`config.mk`:
```
export PLATFORM = asap7
export DESIGN_NAME = giraffe_rx_decoder_flat
export DESIGN_NICKNAME = d
export VERILOG_FILES = /design/src/rtl/giraffe_rx_decoder_if.sv /design/src/rtl/giraffe_rx_decoder.sv /design/src/flat_wrapper.sv
export SDC_FILE = /design/constraint.sdc
export NUM_CORES = 1
export LEC_CHECK = 0
export BUFFER_PORTS_ARGS = -buffer_cell BUFx2_ASAP7_75t_R
export CAP_MARGIN = 20
export CORE_ASPECT_RATIO = 1.2
export CORE_MARGIN = 1
export CORE_UTILIZATION = 53
export CORNER = BC
export DETAILED_ROUTE_END_ITERATION = 16
export GPL_TIMING_DRIVEN = 0
export PLACE_DENSITY = 0.85
export SLEW_MARGIN = 0
export SYNTH_ARGS = -nofsm -noshare
export SYNTH_HDL_FRONTEND = slang
export SYNTH_SLANG_ARGS = --single-unit
export TNS_END_PERCENT = 100
```
`constraint.sdc`:
```
# times in ps, capacitances in fF
create_clock -name clk -period 215 [get_ports clk]
set_clock_uncertainty 10 [all_clocks]
set_input_delay 43 -clock clk [delete_from_list [all_inputs] [get_ports clk]]
set_output_delay 43 -clock clk [all_outputs]
set_load 1 [all_outputs]
```
`src/rtl/giraffe_rx_decoder_if.sv`:
```
// Byte-in / sample-out handshake bundle for the giraffe RX decoder.
interface giraffe_rx_decoder_if #(
    parameter int N_bit  = 6,
    parameter int N_data = 8
);
    logic              rx_valid;
    logic [N_data-1:0] rx_data;
    logic              out_ready;
    logic              out_valid;
    logic [N_bit-1:0]  out_data;
    logic              out_main;

    // Byte source / sample sink side
    modport master (
        output rx_valid, rx_data, out_ready,
        input  out_valid, out_data, out_main
    );

    // Decoder side
    modport slave (
        input  rx_valid, rx_data, out_ready,
        output out_valid, out_data, out_main
    );
endinterface

```
`src/rtl/giraffe_rx_decoder.sv`:
```
// Giraffe RX decoder: tag-based framing lock on received UART bytes, main/sub
// ADC sample FIFO with overflow detection, and saturating statistics counters.
module giraffe_rx_decoder #(
    parameter int N_bit      = 6,
    parameter int N_data     = 8,
    parameter int FIFO_DEPTH = 4,
    parameter int CNT_W      = 16
) (
    input  logic                          clk,
    input  logic                          nrst,
    input  logic                          clr_cnt,
    giraffe_rx_decoder_if.slave           bus,
    output logic                          locked,
    output logic                          err_tag,
    output logic                          err_ovf,
    output logic [CNT_W-1:0]              main_cnt,
    output logic [CNT_W-1:0]              sub_cnt,
    output logic [CNT_W-1:0]              err_cnt,
    output logic [$clog2(FIFO_DEPTH):0]   fifo_level
);
    localparam int TAG_W = N_data - N_bit;
    localparam int AW    = $clog2(FIFO_DEPTH);

    typedef enum logic {SEARCH, LOCKED} state_t;

    // Tag decode, only meaningful while rx_valid is high
    logic [TAG_W-1:0] tag;
    logic             tag_main, tag_sub, tag_bad;

    assign tag      = bus.rx_data[N_data-1:N_bit];
    assign tag_main = &tag;
    assign tag_sub  = ~|tag;
    assign tag_bad  = bus.rx_valid & ~(tag_main | tag_sub);

    // Framing FSM
    state_t     state_q, state_d;
    logic [1:0] run_q, run_d;
    logic       push_req;

    // State and run-counter register
    always_ff @(posedge clk or negedge nrst) begin
        if (!nrst) begin
            state_q <= SEARCH;
            run_q   <= 2'd0;
        end else begin
            state_q <= state_d;
            run_q   <= run_d;
        end
    end

    // Next state: two good tags in a row lock; any bad tag drops back to search
    always_comb begin
        state_d  = state_q;
        run_d    = run_q;
        push_req = 1'b0;
        if (bus.rx_valid) begin
            if (tag_bad) begin
                state_d = SEARCH;
                run_d   = 2'd0;
            end else if (state_q == SEARCH) begin
                if (run_q == 2'd1) begin
                    state_d = LOCKED;
                    run_d   = 2'd0;
                end else begin
                    run_d = run_q + 2'd1;
                end
            end else begin
                push_req = 1'b1;
            end
        end
    end

    assign locked = (state_q == LOCKED);

    // Sample FIFO: entry = {main flag, ADC code}
    logic [N_bit:0]  mem_q [FIFO_DEPTH];
    logic [AW-1:0]   wr_q, rd_q;
    logic [AW:0]     cnt_q, cnt_d;
    logic            full, pop, push, ovf;

    assign full = (cnt_q == (AW+1)'(FIFO_DEPTH));
    assign pop  = (cnt_q != '0) & bus.out_ready;
    // A pop in the same cycle frees the slot, so a full FIFO can still accept
    assign push = push_req & (~full | pop);
    assign ovf  = push_req & full & ~pop;

    // Occupancy next value
    always_comb begin
        cnt_d = cnt_q;
        if (push && !pop)      cnt_d = cnt_q + 1'b1;
        else if (pop && !push) cnt_d = cnt_q - 1'b1;
    end

    // Pointers and occupancy
    always_ff @(posedge clk or negedge nrst) begin
        if (!nrst) begin
            wr_q  <= '0;
            rd_q  <= '0;
            cnt_q <= '0;
        end else begin
            if (push) wr_q <= wr_q + 1'b1;
            if (pop)  rd_q <= rd_q + 1'b1;
            cnt_q <= cnt_d;
        end
    end

    // Storage; contents are don't-care until written, output is gated when empty
    always_ff @(posedge clk) begin
        if (push) mem_q[wr_q] <= {tag_main, bus.rx_data[N_bit-1:0]};
    end

    assign bus.out_valid = (cnt_q != '0);
    assign bus.out_data  = bus.out_valid ? mem_q[rd_q][N_bit-1:0] : '0;
    assign bus.out_main  = bus.out_valid ? mem_q[rd_q][N_bit]     : 1'b0;
    assign fifo_level    = cnt_q;

    // Error pulses, one cycle after the offending byte's edge
    always_ff @(posedge clk or negedge nrst) begin
        if (!nrst) begin
            err_tag <= 1'b0;
            err_ovf <= 1'b0;
        end else begin
            err_tag <= tag_bad;
            err_ovf <= ovf;
        end
    end

    // Saturating statistics counters; clear wins over increment
    logic [CNT_W-1:0] main_q, sub_q, err_q;
    localparam logic [CNT_W-1:0] CNT_MAX = '1;

    always_ff @(posedge clk or negedge nrst) begin
        if (!nrst) begin
            main_q <= '0;
            sub_q  <= '0;
            err_q  <= '0;
        end else if (clr_cnt) begin
            main_q <= '0;
            sub_q  <= '0;
            err_q  <= '0;
        end else begin
            if (push && tag_main && main_q != CNT_MAX) main_q <= main_q + 1'b1;
            if (push && tag_sub  && sub_q  != CNT_MAX) sub_q  <= sub_q + 1'b1;
            if ((tag_bad || ovf) && err_q  != CNT_MAX) err_q  <= err_q + 1'b1;
        end
    end

    assign main_cnt = main_q;
    assign sub_cnt  = sub_q;
    assign err_cnt  = err_q;
endmodule
```
`src/flat_wrapper.sv`:
```
// flat-port wrapper written by rule: the top's interface ports become plain ports
module giraffe_rx_decoder_flat 
#(
    parameter int N_bit      = 6,
    parameter int N_data     = 8,
    parameter int FIFO_DEPTH = 4,
    parameter int CNT_W      = 16
)
  (clk, nrst, clr_cnt, locked, err_tag, err_ovf, main_cnt, sub_cnt, err_cnt, fifo_level, bus_rx_valid, bus_rx_data, bus_out_ready, bus_out_valid, bus_out_data, bus_out_main);
  giraffe_rx_decoder_if #(.N_bit(N_bit), .N_data(N_data)) bus_i ();
  input  logic clk;
  input  logic nrst;
  input  logic clr_cnt;
  output logic locked;
  output logic err_tag;
  output logic err_ovf;
  output logic [CNT_W-1:0] main_cnt;
  output logic [CNT_W-1:0] sub_cnt;
  output logic [CNT_W-1:0] err_cnt;
  output logic [$clog2(FIFO_DEPTH):0] fifo_level;
  input wire logic [$bits(bus_i.rx_valid)-1:0] bus_rx_valid;
  input wire logic [$bits(bus_i.rx_data)-1:0] bus_rx_data;
  input wire logic [$bits(bus_i.out_ready)-1:0] bus_out_ready;
  output wire logic [$bits(bus_i.out_valid)-1:0] bus_out_valid;
  output wire logic [$bits(bus_i.out_data)-1:0] bus_out_data;
  output wire logic [$bits(bus_i.out_main)-1:0] bus_out_main;
  assign bus_i.rx_valid = bus_rx_valid;
  assign bus_i.rx_data = bus_rx_data;
  assign bus_i.out_ready = bus_out_ready;
  assign bus_out_valid = bus_i.out_valid;
  assign bus_out_data = bus_i.out_data;
  assign bus_out_main = bus_i.out_main;
  giraffe_rx_decoder #(.N_bit(N_bit), .N_data(N_data), .FIFO_DEPTH(FIFO_DEPTH), .CNT_W(CNT_W)) u_core (.clk(clk), .nrst(nrst), .clr_cnt(clr_cnt), .bus(bus_i), .locked(locked), .err_tag(err_tag), .err_ovf(err_ovf), .main_cnt(main_cnt), .sub_cnt(sub_cnt), .err_cnt(err_cnt), .fifo_level(fifo_level));
endmodule
```
# Yosys cells after proc, flatten, opt, wreduce, memory -nomap -nowiden
# Memories as Yosys holds them, arrays and structs flattened.
# Cells that the tools add are included.
[op_classes] eq_ne=6 n_reduce_logical=19 muxes=21 bitwise_logic=10 add_sub_neg=8
[ops] cell="two-way mux 16 bit" n=6
[ops] cell="adder 16 x 1 -> 16 bit, second input constant" n=3
[ops] cell="inequality test 16 bit, second input constant" n=3
[ops] cell="two-way mux 1 bit" n=9
[ops] cell="nonzero test 2 bit" n=4
[ops] cell="logical AND 1 bit" n=7
[ops] cell="adder 2 x 1 -> 2 bit, second input constant" n=3
[ops] cell="two-way mux 2 bit" n=3
[ops] cell="two-way mux 3 bit" n=2
[ops] cell="two-way mux 6 bit" n=1
[ops] cell="AND 1 bit" n=5
[ops] cell="AND reduction 2 bit" n=2
[ops] cell="adder 3 x 1 -> 3 bit, second input constant" n=1
[ops] cell="== test 3 bit, second input constant" n=1
[ops] cell="logical NOT 1 bit" n=3
[ops] cell="inverter 1 bit" n=3
[ops] cell="nonzero test 3 bit" n=1
[ops] cell="subtractor 3 x 1 -> 3 bit, second input constant" n=1
[ops] cell="== test 2 x 1 -> 1 bit, second input constant" n=1
[ops] cell="inequality test 2 x 1 -> 1 bit, second input constant" n=1
[ops] cell="bitwise OR 1 bit" n=2
[ops] cell="OR reduction 2 bit" n=1
[ops] cell="logical OR 1 bit" n=1
[totals] out_inout_bits=62 n_memories=1 ff_bits=60 ramBits=28
[mem_list] memory="u_core.mem_q" words=4 width=7 rd=1 rd_clocked_by_memory_dff=0 wr=1 line="giraffe_rx_decoder.sv:76" source="logic [N_bit:0] mem_q [FIFO_DEPTH];"

# Logic depth before layout (Yosys ltp)
# Gate-level depths: netlist of the first run.
[logic_depth] ltp_word=13 depth_mapped=7 mapped_depth_nobuf=5

# Least setup slack after synthesis of the first run
# Ideal clock, no wire load.
[synth_timing] path_type="flip-flop to flip-flop" startpoint="register u_core.main_q[6] (netlist: u_core.main_cnt[6])" endpoint="register u_core.main_q[9] (netlist: u_core.main_cnt[9])" stages_incl_launch_ff=7 slack_ps=-8.8 t_arrival_ps=199.0 synth_period_minus_slack_ps=223.8 required_time_ps=190.2 path_cell_list="DFFASRHQNx1 -> OR5x1 -> OR3x2 -> OR3x2 -> BUFx12f -> NAND3x2 -> AND3x2"
[synth_via] elab_chain_cells=3 word_cells_on_any_way=6
[synth_rtl] item="start: declaration" line="giraffe_rx_decoder.sv:129" source="logic [CNT_W-1:0] main_q, sub_q, err_q;"
[synth_rtl] item="start signal: assignment" line="giraffe_rx_decoder.sv:142" source="if (push && tag_main && main_q != CNT_MAX) main_q <= main_q + 1'b1;"
[synth_rtl] item="adder 16 x 1 -> 16 bit or inequality test 16 bit (tied branches)" line="giraffe_rx_decoder.sv:142"
[synth_rtl] item="two-way mux 16 bit or logical AND 1 bit (tied branches)" line="giraffe_rx_decoder.sv:142"
[synth_rtl] item="two-way mux 16 bit or nonzero test 2 bit (tied branches)"
# Parallel ways exist; a longest one is shown, timed or not. The select of a mux whose other input is x is not followed.
# A chain may end at the register's enable or synchronous reset.

# Final worst setup path of the first run
[layout_timing] startpoint="register u_core.rd_q[0]" endpoint="output port bus_out_data[1]"
[layout_via] elab_chain_cells=2
[layout_rtl] item="start: declaration" line="giraffe_rx_decoder.sv:77" source="logic [AW-1:0] wr_q, rd_q;"
[layout_rtl] item="start signal: assignment" line="giraffe_rx_decoder.sv:102" source="if (pop) rd_q <= rd_q + 1'b1;"
[layout_rtl] item="memory (4 x 7 bit)"
[layout_rtl] item="two-way mux 6 bit" line="giraffe_rx_decoder.sv:113" source="assign bus.out_data = bus.out_valid ? mem_q[rd_q][N_bit-1:0] : '0;"
[layout_rtl] item="end: declaration" line="flat_wrapper.sv:25" source="output wire logic [$bits(bus_i.out_data)-1:0] bus_out_data;"
# No other way between the ends.

==> impl_metrics.tcl, run 1 <==
set metrics [dict create \
    crit_fanout 10 \
    reg2reg_slack_ps -11 \
    grt_overflow 0 \
    fp.dieArea_um2 179.9 \
    syn-cell-area_um2 68.96 \
    drt-m2-wl_um 496 \
    boundaryPins 75 \
    routed-wl-m4_um 191 \
    min_period_ps 241.5 \
    hold_class "input pin to flip-flop" \
    layout-drive-gt1-share 0.4201 \
    worst_pin_slew_ps 217.1 \
    worstPathArrival_ps 188 \
    violations "setup timing" \
    drv_cap 0 \
    whs_ps 5.528 \
    ys.flop_type "DFFASRHQNx1" \
    wl_per_cell_um 1.968 \
    synth_commonest_cells "INVx1 (80), DFFASRHQNx1 (60), NAND2x1 (46)" \
    m3WireLength_um 873 \
    drtIter0Drc 127 \
    clock-root-buffer "BUFx4" \
    cp_cell_sequence "BUFx4f, NAND2x1, OA211x2, OA21x2, BUFx2" \
    yosys_warnings 1 \
    htreeDepth 3 \
    yosysTopAreaCell "DFFASRHQNx1" \
    fin_crit_sh 1.123 \
    max_freq_ghz 4.141 \
    die_y_um 14.50 \
    hold_violations 0 \
    dp_slack_ps -23.00 \
    clk_latency_ps 50 \
    drt_pre_antenna_iters 4 \
    hpwl_um 1020 \
    antenna_cells 0 \
    viasPerCell 6.787 \
    grt_pass1_vias 5095 \
    cts.sinks 88 \
    power_density_nw_per_um2 23130 \
    cts_buffer_depth 2 \
    vdd_drop_max_v 0.008554 \
    finalSetupViolations 34 \
    die_w_um 12.41 \
    slew_viol_final 0 \
    avgSynthCellArea_um2 0.1379 \
    synth_seq_cells 88 \
    multi_input_area_um2 34.45 \
    drcViolationCount 0 \
    worst_setup_path_end_kind "primary output" \
    setup_ws_ps -26.48 \
    synth_comb_area_leader "simple AND/OR/NAND/NOR gates" \
    total_power_mw 2.098 \
    core_region_area_um2 126.0 \
    power.leakage_nw 54.97 \
    gp_congestion 0.5842 \
    grt_first_pass_wirelength_um 2395 \
    drtAntennaViolNets 0 \
    wirelength_um 1606 \
    syn_inst 500 \
    synthXorXnorAreaFrac 0.02326 \
    max_slew_margin 0.3216 \
    cts_tree "done" \
    slowest_stage "DFFASRHQNx1" \
    cts_buffers 9 \
    start_util 0.5475 \
    io_buffers 72 \
    required_ps 162 \
    fill_cells 526 \
    crit_path_start_kind "flip-flop" \
    yosys.area.top_type_share 0.3298 \
    async_flop_share 0.6818 \
    yosysMostFrequentCell "INVx1" \
    synthTopCellsByArea "DFFASRHQNx1 (33%), DFFHQNx1 (12%), NAND2x1 (5.8%)" \
    grt_usage 0.1011 \
    grt_setup_unrepaired "true" \
    syn_to_final_growth_pct 31.52 \
    core.rowCount 45 \
    cts.clk_slew.worst_paths_ps 21 \
    synth_cell_type_count 38 \
    crit_type "flip-flop to primary output" \
    layout.nets 734 \
    ff_latch_area_um2 30.91 \
    outcome "complete, but fails checks" \
    synth_adder_area_share 0 \
    synth_compound_area_frac 0.1985 \
    grt_max_degree 61 \
    num_vias 5538 \
    yosysSeqAreaShare 0.4482 \
    synthSimpleGateAreaFrac 0.2514 \
    slowest_delay_ps 52 \
]
==> stage by stage <==
step	area, um^2	setup TNS, ps	cells	utilization
floorplan	71.81	-19.96	559	-
finish	90.70	-297.5	816	0.7200
CTS	86.53	-204.5	789	0.6869
global route	90.70	-491.8	816	0.7200
detailed placement	79.68	-703.6	721	0.6325
global placement	79.68	-599.7	721	0.6325
==> path summary, 6_finish.rpt <==
path,from,end,cells past startpoint
worst max-delay path,u_core.rd_q[0],bus_out_data[1],5
worst min-delay path,bus_rx_valid,u_core.run_q[1],3
worst max register to register,u_core.fifo_level[1],u_core.main_cnt[7],10
worst min register to register,u_core.run_q[1],u_core.run_q[1],1
max in group asynchronous,nrst,u_core.sub_cnt[6],1
min in group asynchronous,nrst,u_core.main_cnt[2],1
==> worst max-delay path, delay by kind of cell (launching register included) <==
family / cells / cell delay [ps]
simple gates: 1 / 7
buf+inv: 2 / 36
compound gates: 2 / 42
flops: 1 / 52
==> layer usage <==
| metal | track usage | vias up | part of all wire |
|---|---|---|---|
| M6 | 0 | 0 | 0 |
| M1 | - | 2077 | - |
| M5 | 0.02404 | 0 | 0.028 |
| M3 | 0.2206 | 411 | 0.54 |
| M7 | 0 | - | 0 |
| M2 | 0.2183 | 2997 | 0.31 |
| M4 | 0.02664 | 53 | 0.12 |
==> cell families after synthesis <==
family | after synthesis
other | 1
buffers and inverters | 100
DFF | 88
and+or+nand+nor | 180
AOI/OAI and AO/OA | 121
xor gates and xnor gates | 10
==> cell usage in the layout (no fill, tap or decap), types with 11 or more instances in the layout <==
cell,n
BUFx2,80
INVx1,77
BUFx3,65
DFFASRHQNx1,60
TIEHIx1,60
NAND2x1,42
OA21x2,36
AO21x1,36
DFFHQNx1,28
AND3x1,25
NOR2x1,25
OA211x2,21
BUFx6f,19
OR4x1,15
OR3x1,14
AND2x2,11
AOI21x1,11
==> report_power, final <==
group          internal, mW  leakage (nW)  switching [mW]  total, mW
combinational         0.561          43.8           0.410      0.971
clock                 0.122          1.13           0.230      0.352
sequential            0.668          10.1           0.106      0.774
==> sequential cells by signal, indices dropped and copies added (netlist names) <==
name	count
u_core.run_q	2
u_core.sub_cnt	16
u_core.err_tag	1
u_core.main_cnt	16
u_core.mem_q	28
u_core.err_ovf	1
u_core.rd_q	2
u_core.locked	1
u_core.fifo_level	3
u_core.wr_q	2
u_core.err_cnt	16
==> timing repair <==
| item | in CTS | in global routing |
|---|---|---|
| pin swaps | 23 | 35 |
| setup buffers | 46 | 22 |
| gates cloned | 1 | 4 |
| gates resized for setup | 15 | 31 |
| endpoints found under the hold margin | 6 | 1 |
| setup endpoints to repair | 57 | 60 |
| hold buffers | 6 | 1 |
==> final cells by class <==
type / count / area share
timing repair buffer: 150 / 0.1403
tie: 60 / 0.02893
tap: 90 / 0.02893
clock buffer: 9 / 0.01013
inverter: 80 / 0.03922
sequential: 88 / 0.3408
clock inverter: 7 / 0.006591
multi-input combinational: 313 / 0.3798
buffer: 19 / 0.02524
Note: power is estimated with default switching activity, not from simulation.
==> inputs of run 2 (changes only) <==
- CORE_UTILIZATION: 53 -> 54
- CTS_BUF_LIST: unset -> BUFx8_ASAP7_75t_R
- HOLD_SLACK_MARGIN: unset -> 8.0
- PLACE_DENSITY: 0.85 -> 0.86
- REMOVE_ABC_BUFFERS: unset -> 1
==> impl_metrics.tcl, run 2 (synthesis results as in run 1) <==
set metrics [dict create \
    outcome "complete, but fails checks" \
    violations "setup timing" \
    syn_to_final_growth_pct 26.11 \
    crit_fanout 15 \
    htreeDepth 3 \
    grt_setup_unrepaired "true" \
    clk_latency_ps 43 \
    cts.sinks 88 \
    cts_buffers 9 \
    slowest_delay_ps 49 \
    fp.dieArea_um2 177.1 \
    vdd_drop_max_v 0.01706 \
    drcViolationCount 0 \
    cts.clk_slew.worst_paths_ps 15 \
    largest_reg_flops 28 \
    worst_pin_slew_ps 217.1 \
    fin_crit_sh 1.073 \
    whs_path_depth 3 \
    grt_first_pass_wirelength_um 2273 \
    power_density_nw_per_um2 24090 \
    final_area_um2 86.97 \
    final_cell_mix "INVx1 (78), BUFx2 (77), DFFASRHQNx1 (60), TIEHIx1 (60), BUFx3 (53)" \
    r2r-start "u_core.main_cnt[6]" \
    cts_buffer_depth 2 \
    gp_congestion 0.5588 \
    cts_tree "done" \
    drtIter0Drc 125 \
    core_region_area_um2 124.7 \
    hold_class "input pin to flip-flop" \
    io_buffers 74 \
    die_y_um 14.38 \
    slowest_stage "DFFASRHQNx1" \
    wl_per_cell_um 1.871 \
    drv_cap 0 \
    core.rowCount 45 \
    worst_setup_path_end_kind "primary output" \
    min_period_ps 230.6 \
    grt_usage 0.09693 \
    dp_slack_ps -49.00 \
    drt_pre_antenna_iters 6 \
    cp_cell_sequence "BUFx6f, NAND2x1, OA211x2, OA21x2, BUFx2" \
    grt_overflow 0 \
    worstRegToRegCells 6 \
    slew_viol_final 0 \
    hpwl_um 911.7 \
    reg2reg_slack_ps -8 \
    layout.nets 703 \
    start_util 0.5532 \
    finalSetupViolations 21 \
    clock-root-buffer "BUFx8" \
    fill_cells 577 \
    hold_violations 0 \
    top_register "u_core.mem_q" \
    max_slew_margin 0.3217 \
    viasPerCell 6.883 \
    setup_ws_ps -15.64 \
    layout-drive-gt1-share 0.3856 \
    max_freq_ghz 4.336 \
    place_area_um2 77.68 \
    critPathTopFamily "flip-flops" \
    boundaryPins 75 \
    crit_type "flip-flop to primary output" \
    worstPathArrival_ps 178 \
    multi_input_area_um2 34.02 \
    antenna_cells 0 \
    final_common_cell "INVx1" \
    crit_path_start_kind "flip-flop" \
    min_delay_worst_endpoint "u_core.run_q[1]" \
    reg2reg_to "u_core.main_cnt[9]" \
    die_w_um 12.32 \
    required_ps 162 \
    grt_max_degree 61 \
    power.leakage_nw 49.48 \
    path_buf_inv 2 \
    min_from "bus_rx_valid" \
    fin_util 0.6977 \
    num_vias 5403 \
    wirelength_um 1469 \
    ff_latch_area_um2 30.91 \
    drtAntennaViolNets 0 \
    whs_ps 16.26 \
    grt_pass1_vias 5069 \
]
[run 2: layout make-up]
| class | count | share of cell area |
|---|---|---|
| sequential | 88 | 0.3554 |
| timing repair buffer | 136 | 0.1279 |
| tap | 90 | 0.03018 |
| multi-input combinational | 315 | 0.3911 |
| tie | 60 | 0.03018 |
| clock inverter | 7 | 0.006538 |
| inverter | 80 | 0.04057 |
| clock buffer | 9 | 0.01811 |
[run 2: power breakdown]
group / internal, mW / leakage [nW] / total (mW) / switching (mW)
clock network: 0.208 / 1.78 / 0.445 / 0.237
registers: 0.671 / 10.1 / 0.785 / 0.113
logic: 0.499 / 37.6 / 0.866 / 0.366
total: 1.38 / 49.5 / 2.09 / 0.717
[run 2: worst max path at each step]
stage                       start                 end  slack, ps  cells past startpoint
6_report           u_core.rd_q[0]     bus_out_data[5]        -16                      5
3_3_place_gp              clr_cnt  u_core.main_cnt[4]        -50                      4
5_1_grt            u_core.rd_q[0]     bus_out_data[0]        -21                      5
4_1_cts            u_core.rd_q[0]     bus_out_data[4]        -15                      5
2_1_floorplan  u_core.main_cnt[6]  u_core.main_cnt[9]         -9                      5
3_5_place_dp              clr_cnt  u_core.err_cnt[13]        -49                      4
[run 2: worst reg2reg max path, delay by kind of cell, from the launching register on]
family          cells  stage delay [ps]
compound gates      1               16
buf+inv             1               21
flops               1               45
simple gates        4              126
[run 2: repair_timing]
action / 4_1_cts / 5_1_grt
resized for setup: 16 / 8
setup buffers: 41 / 14
cloned: 3 / 1
pin swaps: 11 / 29
hold buffers: 7 / 0
setup endpoints to repair: 76 / 35
hold endpoints to repair: 7 / 0
[run 2: layer usage]
metal | global-route usage | wire length, um | vias to the layer above
M7 | 0 | 0 | -
M6 | 0 | 0 | 0
M5 | 0.03192 | 49 | 0
M4 | 0.03697 | 190 | 57
M3 | 0.2046 | 765 | 414
M2 | 0.1994 | 464 | 2913
M1 | - | - | 2019
[run 2: metrics by stage]
step           TNS [ps]  std cells  total power, mW
4_1_cts          -98.45        770            2.078
3_3_place_gp      -1984        703            1.524
3_5_place_dp      -2043        703            1.539
5_1_grt          -232.3        785            2.159
6_report         -153.3        785            2.095
2_1_floorplan    -77.67        539            1.378
==> inputs of run 3 (changes only) <==
- MAX_ROUTING_LAYER: unset -> M5
==> impl_metrics.tcl, run 3 (synthesis results as in run 1) <==
set metrics [dict create \
    crit_path_start_kind "flip-flop" \
    drv_cap 0 \
    worst_setup_path_end_kind "primary output" \
    ff_latch_area_um2 30.91 \
    layout-drive-gt1-share 0.3983 \
    cts.sinks 88 \
    dp_slack_ps -49.07 \
    m3WireLength_um 792 \
    min_period_ps 230.8 \
    antenna_cells 0 \
    syn_to_final_growth_pct 27.74 \
    slew_viol_final 0 \
    wl_per_cell_um 1.900 \
    cts.clk_slew.worst_paths_ps 15 \
    die_w_um 12.32 \
    io_buffers 74 \
    vdd_drop_max_v 0.01731 \
    drtIter0Drc 91 \
    cts_buffer_depth 2 \
    hpwl_um 911.7 \
    largest_reg_flops 28 \
    cts_buffers 9 \
    clk_latency_ps 43 \
    clock-root-buffer "BUFx8" \
    fill_cells 562 \
    cp_cell_sequence "BUFx6f, NAND2x1, OA211x2, OA21x2, BUFx2" \
    htreeDepth 3 \
    power_density_nw_per_um2 23990 \
    setup_ws_ps -15.77 \
    wirelength_um 1507 \
    power.leakage_nw 50.36 \
    slowest_delay_ps 49 \
    drt_pre_antenna_iters 4 \
    slowest_stage "DFFASRHQNx1" \
    total_power_mw 2.113 \
    fp.dieArea_um2 177.1 \
    core.rowCount 45 \
    grt_pass1_vias 5073 \
    grt_setup_unrepaired "true" \
    grt_max_degree 61 \
    drcViolationCount 0 \
    whs_ps 17.15 \
    path_buf_inv 2 \
    hold_violations 0 \
    multi_input_area_um2 34.18 \
    worstPathArrival_ps 178 \
    worst_pin_slew_ps 222.5 \
    routed-wl-m4_um 173 \
    boundaryPins 75 \
    max_slew_margin 0.3048 \
    final_common_cell "INVx1" \
    start_util 0.5532 \
    required_ps 162 \
    crit_type "flip-flop to primary output" \
    violations "setup timing" \
    layout.nets 711 \
    num_vias 5553 \
    core_region_area_um2 124.7 \
    grt_usage 0.1262 \
    viasPerCell 7.003 \
    final_cell_mix "INVx1 (78), BUFx2 (77), DFFASRHQNx1 (60), TIEHIx1 (60), BUFx3 (59)" \
    fin_crit_sh 1.073 \
    die_y_um 14.38 \
    max_freq_ghz 4.333 \
    gp_congestion 0.6195 \
    cts_tree "done" \
    crit_fanout 15 \
    hold_class "input pin to flip-flop" \
    grt_overflow 0 \
    outcome "complete, but fails checks" \
    critPathTopFamily "flip-flops" \
    drtAntennaViolNets 0 \
    grt_first_pass_wirelength_um 2272 \
    finalSetupViolations 18 \
    drt-m2-wl_um 494 \
    top_register "u_core.mem_q" \
]
[run 3: worst min-delay path, cell delays in order]
cell and delay [ps]:
BUFx2 10, BUFx2 18, AOI21x1 9
[run 3: area by class of cell]
type                            count  share of cell area
Multi-Input combinational cell    314              0.3880
Sequential cell                    88              0.3509
Timing Repair Buffer              145              0.1372
Inverter                           80             0.04005
Tap cell                           90             0.02979
Tie cell                           60             0.02979
Clock buffer                        9             0.01787
Clock inverter                      7            0.006455
[run 3: worst paths after layout]
check | startpoint | endpoint | slack (ps) | cells past startpoint
min in group asynchronous | nrst | u_core.sub_cnt[0] | 21 | 1
worst max-delay path | u_core.rd_q[0] | bus_out_data[5] | -16 | 5
worst max register to register | u_core.main_cnt[6] | u_core.main_cnt[9] | -10 | 6
worst min-delay path | bus_rx_valid | u_core.run_q[1] | 17 | 3
max in group asynchronous | nrst | u_core.err_cnt[6] | 122 | 1
worst min register to register | u_core.run_q[1] | u_core.run_q[1] | 28 | 1
[run 3: repair_timing]
action / CTS / global route
pin swaps: 11 / 29
endpoints found under the setup margin: 76 / 35
endpoints found under the hold margin: 7 / 0
resized for setup: 16 / 14
hold buffers: 7 / 0
setup buffers: 41 / 23
gates cloned: 3 / 0
[run 3: power by group]
part / internal (mW) / total, mW / switching (mW)
clock network: 0.208 / 0.447 / 0.239
registers: 0.671 / 0.782 / 0.111
logic: 0.512 / 0.884 / 0.373
[run 3: per-stage QoR]
stage | TNS [ps] | std cells | area, um^2 | utilization
floorplan | -77.67 | 539 | 69.66 | -
global placement | -1989 | 703 | 77.68 | 0.6232
detailed placement | -2047 | 703 | 77.68 | 0.6232
CTS | -99.19 | 770 | 85.05 | 0.6822
global route | -240.6 | 793 | 88.09 | 0.7067
finish | -151.8 | 793 | 88.09 | 0.7067
[run 3: layer usage]
metal,share of wire,GRT usage,vias up
M1,-,-,2033
M2,0.33,0.2041,3023
M3,0.53,0.2062,442
M4,0.11,0.03130,55
M5,0.031,0.03101,0
M6,0,-,0
M7,0,-,-
